**config.mk**
```make
export PLATFORM = ihp-sg13g2
export DESIGN_NAME = ehgu_modulo_fifo
export DESIGN_NICKNAME = d
export VERILOG_FILES = /design/src/rtl/ehgu_modulo_fifo.sv
export SDC_FILE = /design/constraint.sdc
export NUM_CORES = 1
export LEC_CHECK = 0
export BUFFER_PORTS_ARGS = -buffer_cell sg13g2_buf_2
export CAP_MARGIN = 20
export CORE_MARGIN = 20
export CORE_UTILIZATION = 54
export CTS_CLUSTER_DIAMETER = 50
export CTS_CLUSTER_SIZE = 7
export DETAILED_ROUTE_END_ITERATION = 8
export PLACE_DENSITY = 0.82
export SYNTH_ARGS = -nofsm -noshare
export SYNTH_HDL_FRONTEND = slang
export SYNTH_SLANG_ARGS = --single-unit
```
**constraint.sdc**
```tcl
create_clock -name clk -period 8.5 [get_ports clk]
set_input_delay 1.7 -clock clk [delete_from_list [all_inputs] [get_ports clk]]
set_output_delay 1.7 -clock clk [all_outputs]
set_load 0.02 [all_outputs]
```
**src/rtl/ehgu_modulo_fifo.sv**
```systemverilog
// First-word-fall-through FIFO with non-power-of-two depth, modulo-wrapped pointers,
// binary/thermometer occupancy and a saturating producer back-pressure counter.
module ehgu_modulo_fifo #(
    parameter int unsigned DP_WIDTH        = 8,
    parameter int unsigned DEPTH           = 6,
    parameter int unsigned ALMOST_FULL_LVL = DEPTH - 1
) (
    input  logic                clk,
    input  logic                rst,
    input  logic                in_valid,
    output logic                in_ready,
    input  logic [DP_WIDTH-1:0] in_data,
    output logic                out_valid,
    input  logic                out_ready,
    output logic [DP_WIDTH-1:0] out_data,
    output logic [7:0]          level,
    output logic [254:0]        level_therm,
    output logic                almost_full,
    input  logic                stall_clr,
    output logic [DP_WIDTH-1:0] stall_cnt
);

    localparam int unsigned         AW        = (DEPTH > 1) ? $clog2(DEPTH) : 1;
    localparam logic [7:0]          PTR_LAST  = 8'(DEPTH - 1);
    localparam logic [7:0]          LVL_FULL  = 8'(DEPTH);
    localparam logic [DP_WIDTH-1:0] STALL_MAX = '1;

    function automatic logic [7:0] modulo_inc(input logic [7:0] p);
        return (p == PTR_LAST) ? 8'd0 : p + 8'd1;
    endfunction

    function automatic logic [DP_WIDTH-1:0] saturate_inc(input logic [DP_WIDTH-1:0] x);
        return (x == STALL_MAX) ? x : x + DP_WIDTH'(1);
    endfunction

    function automatic logic [254:0] bin2therm(input logic [7:0] v);
        logic [254:0] t;
        t = '0;
        for (int unsigned i = 0; i < 255; i++) begin
            t[i] = (i < 32'(v));
        end
        return t;
    endfunction

    logic [DP_WIDTH-1:0] mem [DEPTH];
    logic [7:0]          wr_ptr;
    logic [7:0]          rd_ptr;
    logic [7:0]          level_next;
    logic                run;
    logic                push;
    logic                pop;

    // run holds in_ready low while reset is asserted without an input-to-output path
    assign in_ready  = run && (level != LVL_FULL);
    assign out_valid = (level != 8'd0);
    assign out_data  = out_valid ? mem[rd_ptr[AW-1:0]] : '0;

    assign push = in_valid && in_ready;
    assign pop  = out_valid && out_ready;

    always_comb begin
        level_next = level;
        if (push && !pop) begin
            level_next = level + 8'd1;
        end else if (pop && !push) begin
            level_next = level - 8'd1;
        end
    end

    always_ff @(posedge clk or posedge rst) begin
        if (rst) begin
            run         <= 1'b0;
            wr_ptr      <= '0;
            rd_ptr      <= '0;
            level       <= '0;
            level_therm <= '0;
            almost_full <= 1'b0;
            stall_cnt   <= '0;
        end else begin
            run         <= 1'b1;
            level       <= level_next;
            level_therm <= bin2therm(level_next);
            almost_full <= (32'(level_next) >= ALMOST_FULL_LVL);
            if (push) begin
                wr_ptr <= modulo_inc(wr_ptr);
            end
            if (pop) begin
                rd_ptr <= modulo_inc(rd_ptr);
            end
            if (stall_clr) begin
                stall_cnt <= '0;
            end else if (in_valid && !in_ready) begin
                stall_cnt <= saturate_inc(stall_cnt);
            end
        end
    end

    always_ff @(posedge clk) begin
        if (push) begin
            mem[wr_ptr[AW-1:0]] <= in_data;
        end
    end

    a_in_data_held : assert property (@(posedge clk) disable iff (rst)
        (in_valid && !in_ready) |=> (!in_valid || $stable(in_data)));

    a_head_stable : assert property (@(posedge clk) disable iff (rst)
        (out_valid && !out_ready) |=> (out_valid && $stable(out_data)));

endmodule
```
==> flow_summary_export.csv, run 1 <==
group,metric,value,unit
logic_synthesis,synth.avg_cell_area,21.7,um2
worst_hold_path,holdCritStartpoint,"rd_ptr[7]",
detailed_routing,metal4_length,4070,um
grt,grt_use_total,0.121,
clock_network,cts_resized,0,
logic_synthesis,ys_warn_count,1,
power_and_ir_drop,swShare,0.270,
critical_path,critPathLaunch,"out_ready",
power_and_ir_drop,leakage,1130,nW
timing,drv_fanout,0,
logic_synthesis,netlist.area_leader.share,0.673,
floorplanning,fp.dieW,252,um
floorplanning,n_tap_cell,0,
layout,drive_above_1_share,0.246,
floorplanning,start_util,0.552,
clock_network,ctsHoldBuffers,0,
clock_network,clk_path_buf_depth,3,
detailed_routing,dr_wl_metal3,26900,um
floorplanning,io_pins,295,
place,dpl.hpwl,44900,um
clock_network,htreeDepth,3,
layout,design_area,30300,um2
floorplanning,core,44100,um2
logic_synthesis,yosys_register_bits,335,
clock_network,clk_latency,0.34,ns
timing,clock.fmax,241,MHz
floorplanning,dieHeight,252,um
clock_network,cts_tree,"built",
logic_synthesis,seq_area_frac_synth,0.673,
logic_synthesis,yosys.area.top_type,"dfrbpq_1",
clock_network,cts_made_buffers,60,
critical_path,start_kind,"input pin",
layout,fillers,1794,
detailed_routing,drc,0,
place,portBuffers,294,
power_and_ir_drop,power.internal,4.16,mW
logic_synthesis,synth-main-ff-cell,"dfrbpq_1",
power_and_ir_drop,comb_power_share,0.237,
grt,grt_pass1_wl,87600,um
power_and_ir_drop,pwr-share-clk,0.277,
grt,antenna_found_initial,0,
timing,slew_headroom,0.536,
timing,fin_setup_tns,0,ns
power_and_ir_drop,p_sw,1.54,mW
grt,globalRouteOverflowTotal,0,
place,post_dp_cell_area,27400,um2
critical_path,end_kind,"flip-flop",
logic_synthesis,synth_area_leaders,"dfrbpq_1 67%, a21oi_1 4.2%, o21ai_1 4.0%",
critical_path,timing_worst_setup_path_type,"in -> reg",
timing,grt_setup_unrepaired,"no",
job,cap_violations,0,
logic_synthesis,synth_common_cells,"335 x dfrbpq_1, 113 x a21oi_1, 107 x o21ai_1",
timing,skew,0.0164,ns
detailed_routing,drt_wl_total,60000,um
timing,setup_viol,0,
critical_path,cp_max_fo,8,
worst_hold_path,hold_class,"reg -> reg",
timing,period_share,0.488,
floorplanning,num_rows,55,
detailed_routing,via_per_inst,6.72,
floorplanning,dieArea,63700,um2
layout,antenna_cells,0,
timing,finalHoldViolCount,0,
power_and_ir_drop,p_per_area,188,nW/um2
timing,drv_slew,0,
power_and_ir_drop,ir_drop,2.34,mV
detailed_routing,firstDrtPassIters,5,
detailed_routing,antenna_left,0,
detailed_routing,vias,10600,
clock_network,clk_pin_slew,0.03,ns
place,place_congestion,0.623,
detailed_routing,wl_metal2,29000,um
clock_network,root_buffer,"buf_8",
grt,grt_util_metal4,0.0110,
grt,grtUsagemetal2,0.298,
critical_path,r2r_start,"level[3]",
logic_synthesis,synth_cell_types,38,
grt,grt.metal3_usage,0.188,
grt,first_global_vias,10500,
critical_path,worstPathArrival,4.32,ns
logic_synthesis,syn_area,24400,um2
layout,syn2layout_area_growth,24.5,%
layout,fin_nets,1572,
detailed_routing,avgRoutedWirePerCell,38.2,um
critical_path,required,8.67,ns
outcome,status,"completed",
power_and_ir_drop,seqPwrFrac,0.486,
timing,worstMarginPinSlew,1.16,ns
grt,grt_max_degree,9,
logic_synthesis,yosysMostFrequentCell,"dfrbpq_1",
detailed_routing,drt_iter0_markers,793,
clock_network,clkSinkCount,335,
clock_network,cts_post_setup_buffers_inserted,0,
timing,fin_crit,4.15,ns
grt,grt.busiest_layer,"Metal2",
logic_synthesis,synthCells,1122,
==> layout by cell type (no fill, tap or decap), types with 11 or more instances in the layout <==
master | netlist | routed
nor3_1 | 20 | 20
nand3_1 | 26 | 26
nor2b_1 | 11 | 11
nor2_1 | 92 | 92
buf_1 | 69 | 149
mux2_1 | 52 | 52
a21oi_1 | 113 | 113
nand2_1 | 71 | 71
o21ai_1 | 107 | 107
and2_1 | 11 | 11
tiehi | 1 | 49
a221oi_1 | 22 | 22
buf_2 | 31 | 294
nand4_1 | 14 | 14
dfrbpq_1 | 335 | 335
xnor2_1 | 15 | 15
buf_16 | 0 | 58
buf_8 | 3 | 11
inv_1 | 22 | 26
==> state kept, by name (all words and copies together), names as in the netlist <==
name         cells
wr_ptr           8
stall_cnt        8
level            7
mem             48
run              1
level_therm    255
rd_ptr           8
==> metrics by stage <==
step	utilization	hold WS (ns)	worst slack, ns	instances	power (mW)
floorplan	-	0.254	1.75	1170	3.60
global placement	0.622	0.272	4.33	1497	4.06
detailed placement	0.622	0.273	4.12	1497	4.10
CTS	0.688	0.287	4.45	1571	5.69
global route	0.688	0.301	4.18	1571	5.88
finish	0.688	0.281	4.35	1571	5.70
==> area by class of cell <==
| class | instances | area, um2 | share of cell area |
|---|---|---|---|
| clock inverters | 5 | 29.0 | 0.000957 |
| multi-input cells | 642 | 6740 | 0.222 |
| inverters | 28 | 171 | 0.00562 |
| repair buffers | 443 | 3750 | 0.124 |
| clock buffers | 69 | 2890 | 0.0953 |
| flip-flops and latches | 335 | 16400 | 0.541 |
| tie cells | 49 | 356 | 0.0117 |
==> cells by family after synthesis <==
group,after synthesis,share of synthesized area
other,1,0.000298
AND/OR/NAND/NOR,299,0.108
XOR/XNOR,23,0.0137
flip-flops,335,0.673
buffers and inverters,144,0.0497
AO/OA/AOI/OAI,260,0.104
multiplexers,60,0.0512
==> final timing paths <==
kind                       cells after the start  slack (ns)               to
setup reg to reg                              12        5.59  level_therm[61]
hold reg to reg                                1        0.28        rd_ptr[7]
min in group asynchronous                      3        1.85  level_therm[12]
setup / recovery                              14        4.35  level_therm[61]
hold / removal                                 1        0.28        rd_ptr[7]
max in group asynchronous                     10        4.99  level_therm[87]
==> layer usage <==
| metal | part of all wire | vias to the layer above |
|---|---|---|
| Metal1 | - | 4976 |
| Metal5 | 0.00058 | - |
| Metal3 | 0.45 | 520 |
| Metal4 | 0.068 | 7 |
| Metal2 | 0.48 | 5051 |
==> power by group through the flow <==
| stage | logic, mW | clock network, mW | registers [mW] |
|---|---|---|---|
| after floorplan | 0.712 | 0 | 2.89 |
| after global placement | 1.29 | 0 | 2.77 |
| after detailed placement | 1.32 | 0 | 2.78 |
| after CTS | 1.34 | 1.58 | 2.77 |
| after global routing | 1.46 | 1.63 | 2.79 |
| final | 1.35 | 1.58 | 2.77 |
==> worst max-delay path, stage by stage <==
cell,delay (ns)
buf_2,0.08
buf_1,0.17
inv_1,0.13
nor4_1,0.44
o21ai_1,0.22
and2_1,0.22
inv_4,0.06
buf_1,0.18
buf_1,0.17
buf_1,0.22
buf_1,0.20
nand2_1,0.16
buf_1,0.19
o21ai_1,0.17
Note: power is estimated with default switching activity, not from simulation.
==> run 2: changes to the inputs <==
==> constraint.sdc (replaced) <==
create_clock -name clk -period 3.9 [get_ports clk]
set_input_delay 0.78 -clock clk [delete_from_list [all_inputs] [get_ports clk]]
set_output_delay 0.78 -clock clk [all_outputs]
set_load 0.02 [all_outputs]
==> flow_summary_export.csv, run 2 (same netlist as run 1, synthesis figures left out) <==
group,metric,value,unit
timing,setup_viol,0,
timing,slew_headroom,0.688,
power_and_ir_drop,p_sw,3.35,mW
floorplanning,start_util,0.552,
timing,grt_setup_unrepaired,"no",
clock_network,ctsHoldBuffers,0,
detailed_routing,vias,10600,
place,dpl.hpwl,44800,um
grt,grt_use_total,0.121,
layout,largest_reg_flops,255,
critical_path,cp_slowest_cell,"nor4_1",
timing,drv_fanout,0,
critical_path,crit_chain,"buf_2 > and2_1 > nor4_1 > buf_1 > a21oi_1 > a22oi_1 > nand2_1 > inv_2 > nand2_1 > buf_1 > buf_1 > nor2_1",
clock_network,clkSinkCount,335,
clock_network,root_buffer,"buf_8",
floorplanning,dieHeight,252,um
power_and_ir_drop,swShare,0.270,
critical_path,crit_top_cell,"buf_1",
critical_path,timing_worst_setup_path_type,"in -> reg",
grt,first_global_vias,10600,
detailed_routing,dr_wl_metal3,27100,um
layout,layout.cells.non_filler,1576,
layout,antenna_cells,0,
power_and_ir_drop,total_power,12.4,mW
critical_path,end_kind,"flip-flop",
floorplanning,num_rows,55,
power_and_ir_drop,comb_power_share,0.238,
timing,finalHoldViolCount,0,
timing,drv_slew,0,
layout,registers.top_by_ff_count,"level_therm",
power_and_ir_drop,pwr-share-clk,0.275,
job,cap_violations,0,
critical_path,required,4.09,ns
clock_network,cts_post_setup_buffers_inserted,0,
layout,layout_common_cells,"335 x dfrbpq_1, 296 x buf_2, 151 x buf_1",
timing,period_share,0.735,
place,portBuffers,294,
floorplanning,fp.dieW,252,um
critical_path,cp_max_fo,8,
detailed_routing,metal4_length,3650,um
place,placedCellCount,1501,
layout,fin_nets,1576,
critical_path,r2r_slack,1.06,ns
floorplanning,io_pins,295,
detailed_routing,drt_wl_total,60400,um
clock_network,cts_resized,0,
place,place_congestion,0.632,
timing,fin_crit,2.87,ns
detailed_routing,drt_iter0_markers,792,
layout,drive_above_1_share,0.247,
critical_path,critPathBufInv,5,
critical_path,start_kind,"input pin",
detailed_routing,wl_metal2,29600,um
clock_network,clk_path_buf_depth,3,
detailed_routing,via_per_inst,6.71,
layout,final_common_cell,"dfrbpq_1",
clock_network,cts_tree,"built",
grt,globalRouteOverflowTotal,0,
grt,antenna_found_initial,0,
layout,syn2layout_area_growth,24.6,%
power_and_ir_drop,power.internal,9.05,mW
outcome,status,"completed",
power_and_ir_drop,leakage,1120,nW
power_and_ir_drop,p_per_area,408,nW/um2
timing,worstMarginPinSlew,0.782,ns
timing,skew,0.00731,ns
timing,clock.fmax,349,MHz
clock_network,cts_made_buffers,60,
critical_path,worstPathArrival,3.05,ns
detailed_routing,drc,0,
detailed_routing,firstDrtPassIters,5,
worst_hold_path,hold_class,"reg -> reg",
critical_path,crit_family,"simple AND/OR/NAND/NOR gates",
clock_network,clk_latency,0.33,ns
grt,grt_max_degree,9,
floorplanning,n_tap_cell,0,
detailed_routing,antenna_left,0,
floorplanning,core,44100,um2
power_and_ir_drop,seqPwrFrac,0.487,
grt,grt_pass1_wl,87700,um
detailed_routing,avgRoutedWirePerCell,38.3,um
timing,fin_setup_tns,0,ns
critical_path,max_stage_delay,0.45,ns
clock_network,clk_pin_slew,0.02,ns
power_and_ir_drop,ir_drop,12.4,mV
clock_network,htreeDepth,3,
floorplanning,dieArea,63700,um2
## run 2: cell types whose count changed in the layout (fill, tap and decap cells not counted)
cell and delta:
buf_1 +2, buf_2 +2, inv_1 -1, buf_16 -1, inv_2 +2, buf_8 +1
## run 2: worst reg2reg max path, delay by kind of cell, from the launching register on
kind,cells,stage delay [ns]
buffers and inverters,6,0.91
DFF,1,0.18
AOI/OAI and AO/OA,2,0.33
and+or+nand+nor,5,1.28
## run 2: power by group through the flow
stage | registers, mW | logic [mW] | clock network [mW]
after floorplan | 6.26 | 1.55 | 0
after global placement | 6.05 | 2.81 | 0
after detailed placement | 6.06 | 2.87 | 0
after CTS | 6.04 | 2.93 | 3.41
after global routing | 6.09 | 3.18 | 3.53
final | 6.03 | 2.96 | 3.41
## run 2: path summary, 6_finish.rpt
kind,from,end,cells after the start
max,in_valid,level_therm[199],12
min,rd_ptr[7],rd_ptr[7],1
max reg2reg,level[2],level_therm[199],13
min reg2reg,rd_ptr[7],rd_ptr[7],1
max in group asynchronous,rst,level_therm[229],6
min in group asynchronous,rst,level_therm[175],3
## run 2: layer usage
| layer | GRT usage | share of wire | up-vias |
|---|---|---|---|
| Metal1 | - | - | 4985 |
| Metal2 | 0.297 | 0.49 | 5070 |
| Metal3 | 0.190 | 0.45 | 509 |
| Metal4 | 0.00989 | 0.060 | 14 |
| Metal5 | 0 | 0.0012 | - |
## run 2: metrics by stage
step	hold WS [ns]	util	worst slack, ns	instance area, um2
finish	0.275	0.688	1.03	30400
floorplan	0.254	-	0.465	24700
global route	0.295	0.688	0.916	30400
CTS	0.278	0.688	1.19	30400
detailed placement	0.272	0.623	0.886	27500
global placement	0.266	0.623	0.994	27500
## run 2: area by class of cell
class | instances | area [um2]
repair buffers | 447 | 3780
fillers | 1824 | 13700
clock inverters | 6 | 36.3
clock buffers | 69 | 2870
flip-flops and latches | 335 | 16400
inverters | 28 | 172
tie cells | 49 | 356
multi-input cells | 642 | 6740
==> run 3: changes to the inputs <==
==> constraint.sdc (replaced) <==
create_clock -name clk -period 2.7 [get_ports clk]
set_input_delay 0.54 -clock clk [delete_from_list [all_inputs] [get_ports clk]]
set_output_delay 0.54 -clock clk [all_outputs]
set_load 0.02 [all_outputs]
==> flow_summary_export.csv, run 3 (same netlist as run 1, synthesis figures left out) <==
group,metric,value,unit
layout,layout_common_cells,"335 x dfrbpq_1, 300 x buf_2, 170 x buf_1",
detailed_routing,antenna_left,0,
grt,first_global_vias,10400,
layout,design_area,30600,um2
timing,grt_setup_unrepaired,"no",
timing,drv_slew,0,
floorplanning,dieArea,63700,um2
floorplanning,n_tap_cell,0,
grt,grt_use_total,0.120,
layout,antenna_cells,0,
power_and_ir_drop,p_per_area,586,nW/um2
grt,antenna_found_initial,0,
worst_hold_path,holdPathStages,1,
worst_hold_path,hold_class,"reg -> reg",
place,place_congestion,0.623,
critical_path,r2r_slack,0.25,ns
layout,final_common_cell,"dfrbpq_1",
layout,drive_above_1_share,0.247,
power_and_ir_drop,total_power,17.9,mW
timing,clock.fmax,409,MHz
layout,largest_reg_flops,255,
grt,globalRouteOverflowTotal,0,
timing,fin_crit,2.45,ns
clock_network,cts_made_buffers,59,
grt,grt_max_degree,9,
clock_network,htreeDepth,3,
clock_network,cts_post_setup_buffers_inserted,0,
job,cap_violations,0,
clock_network,clk_pin_slew,0.02,ns
clock_network,clk_latency,0.33,ns
layout,layout.cells.non_filler,1598,
power_and_ir_drop,ir_drop,6.89,mV
floorplanning,start_util,0.552,
clock_network,clk_path_buf_depth,3,
outcome,status,"completed",
clock_network,cts_tree,"built",
critical_path,reg2reg_depth,8,
layout,syn2layout_area_growth,25.4,%
clock_network,cts_resized,0,
place,placedCellCount,1527,
place,post_dp_cell_area,27700,um2
clock_network,ctsHoldBuffers,0,
clock_network,root_buffer,"buf_8",
detailed_routing,vias,10500,
layout,registers.top_by_ff_count,"level_therm",
place,portBuffers,294,
floorplanning,num_rows,55,
timing,setup_viol,0,
layout,fin_nets,1601,
timing,slew_headroom,0.672,
detailed_routing,avgRoutedWirePerCell,37.3,um
timing,worstMarginPinSlew,0.822,ns
floorplanning,io_pins,295,
timing,drv_fanout,0,
critical_path,worstPathArrival,2.60,ns
floorplanning,dieHeight,252,um
critical_path,cp_max_fo,7,
clock_network,clkSinkCount,335,
detailed_routing,drt_wl_total,59600,um
detailed_routing,drt_iter0_markers,823,
timing,finalHoldViolCount,0,
place,dpl.hpwl,45100,um
layout,utilization,0.693,
critical_path,timing_worst_setup_path_type,"reg -> reg",
power_and_ir_drop,leakage,1110,nW
grt,grt_pass1_wl,86600,um
detailed_routing,via_per_inst,6.57,
timing,fin_setup_tns,0,ns
timing,skew,0.00934,ns
critical_path,end_kind,"flip-flop",
detailed_routing,firstDrtPassIters,5,
critical_path,start_kind,"flip-flop",
detailed_routing,drc,0,
critical_path,required,2.85,ns
floorplanning,core,44100,um2
timing,period_share,0.906,
floorplanning,fp.dieW,252,um
## run 3: final timing paths
| kind | startpoint | end |
|---|---|---|
| setup / recovery | level[2] | level_therm[69] |
| hold / removal | rd_ptr[7] | rd_ptr[7] |
| setup reg to reg | level[2] | level_therm[69] |
| hold reg to reg | rd_ptr[7] | rd_ptr[7] |
| max in group asynchronous | rst | level_therm[38] |
| min in group asynchronous | rst | level_therm[14] |
## run 3: critical path: stages (launching register included)
cell and delay, ns:
dfrbpq_1 0.24, buf_1 0.15, nor4_2 0.22, buf_1 0.18, a21oi_1 0.18, o21ai_1 0.18
o21ai_1 0.16, a221oi_1 0.70, a21oi_1 0.26
## run 3: layer usage
layer	routed length, um	GRT usage	vias to the layer above	share of wire
Metal5	17	0	-	0.00029
Metal4	3430	0.00800	4	0.058
Metal3	26500	0.187	485	0.44
Metal2	29600	0.298	5001	0.50
Metal1	-	-	5016	-
## run 3: cell type report
class	instances	area (um2)
sequential	335	16400
fill	1823	13600
multi-input combinational	642	6740
timing repair buffer	473	4030
clock buffer	67	2820
tie	49	356
inverter	28	176
clock inverter	4	27.2
## run 3: power breakdown
group | internal (mW) | switching (mW) | total [mW]
Combinational | 1.47 | 2.86 | 4.33
Sequential | 8.29 | 0.430 | 8.72
Clock | 3.32 | 1.53 | 4.85
## run 3: metrics by stage
step,hold WS [ns],worst slack (ns)
finish,0.275,0.253
global route,0.292,0.0995
CTS,0.280,0.348
detailed placement,0.271,0.165
global placement,0.269,0.183
floorplan,0.254,0.698
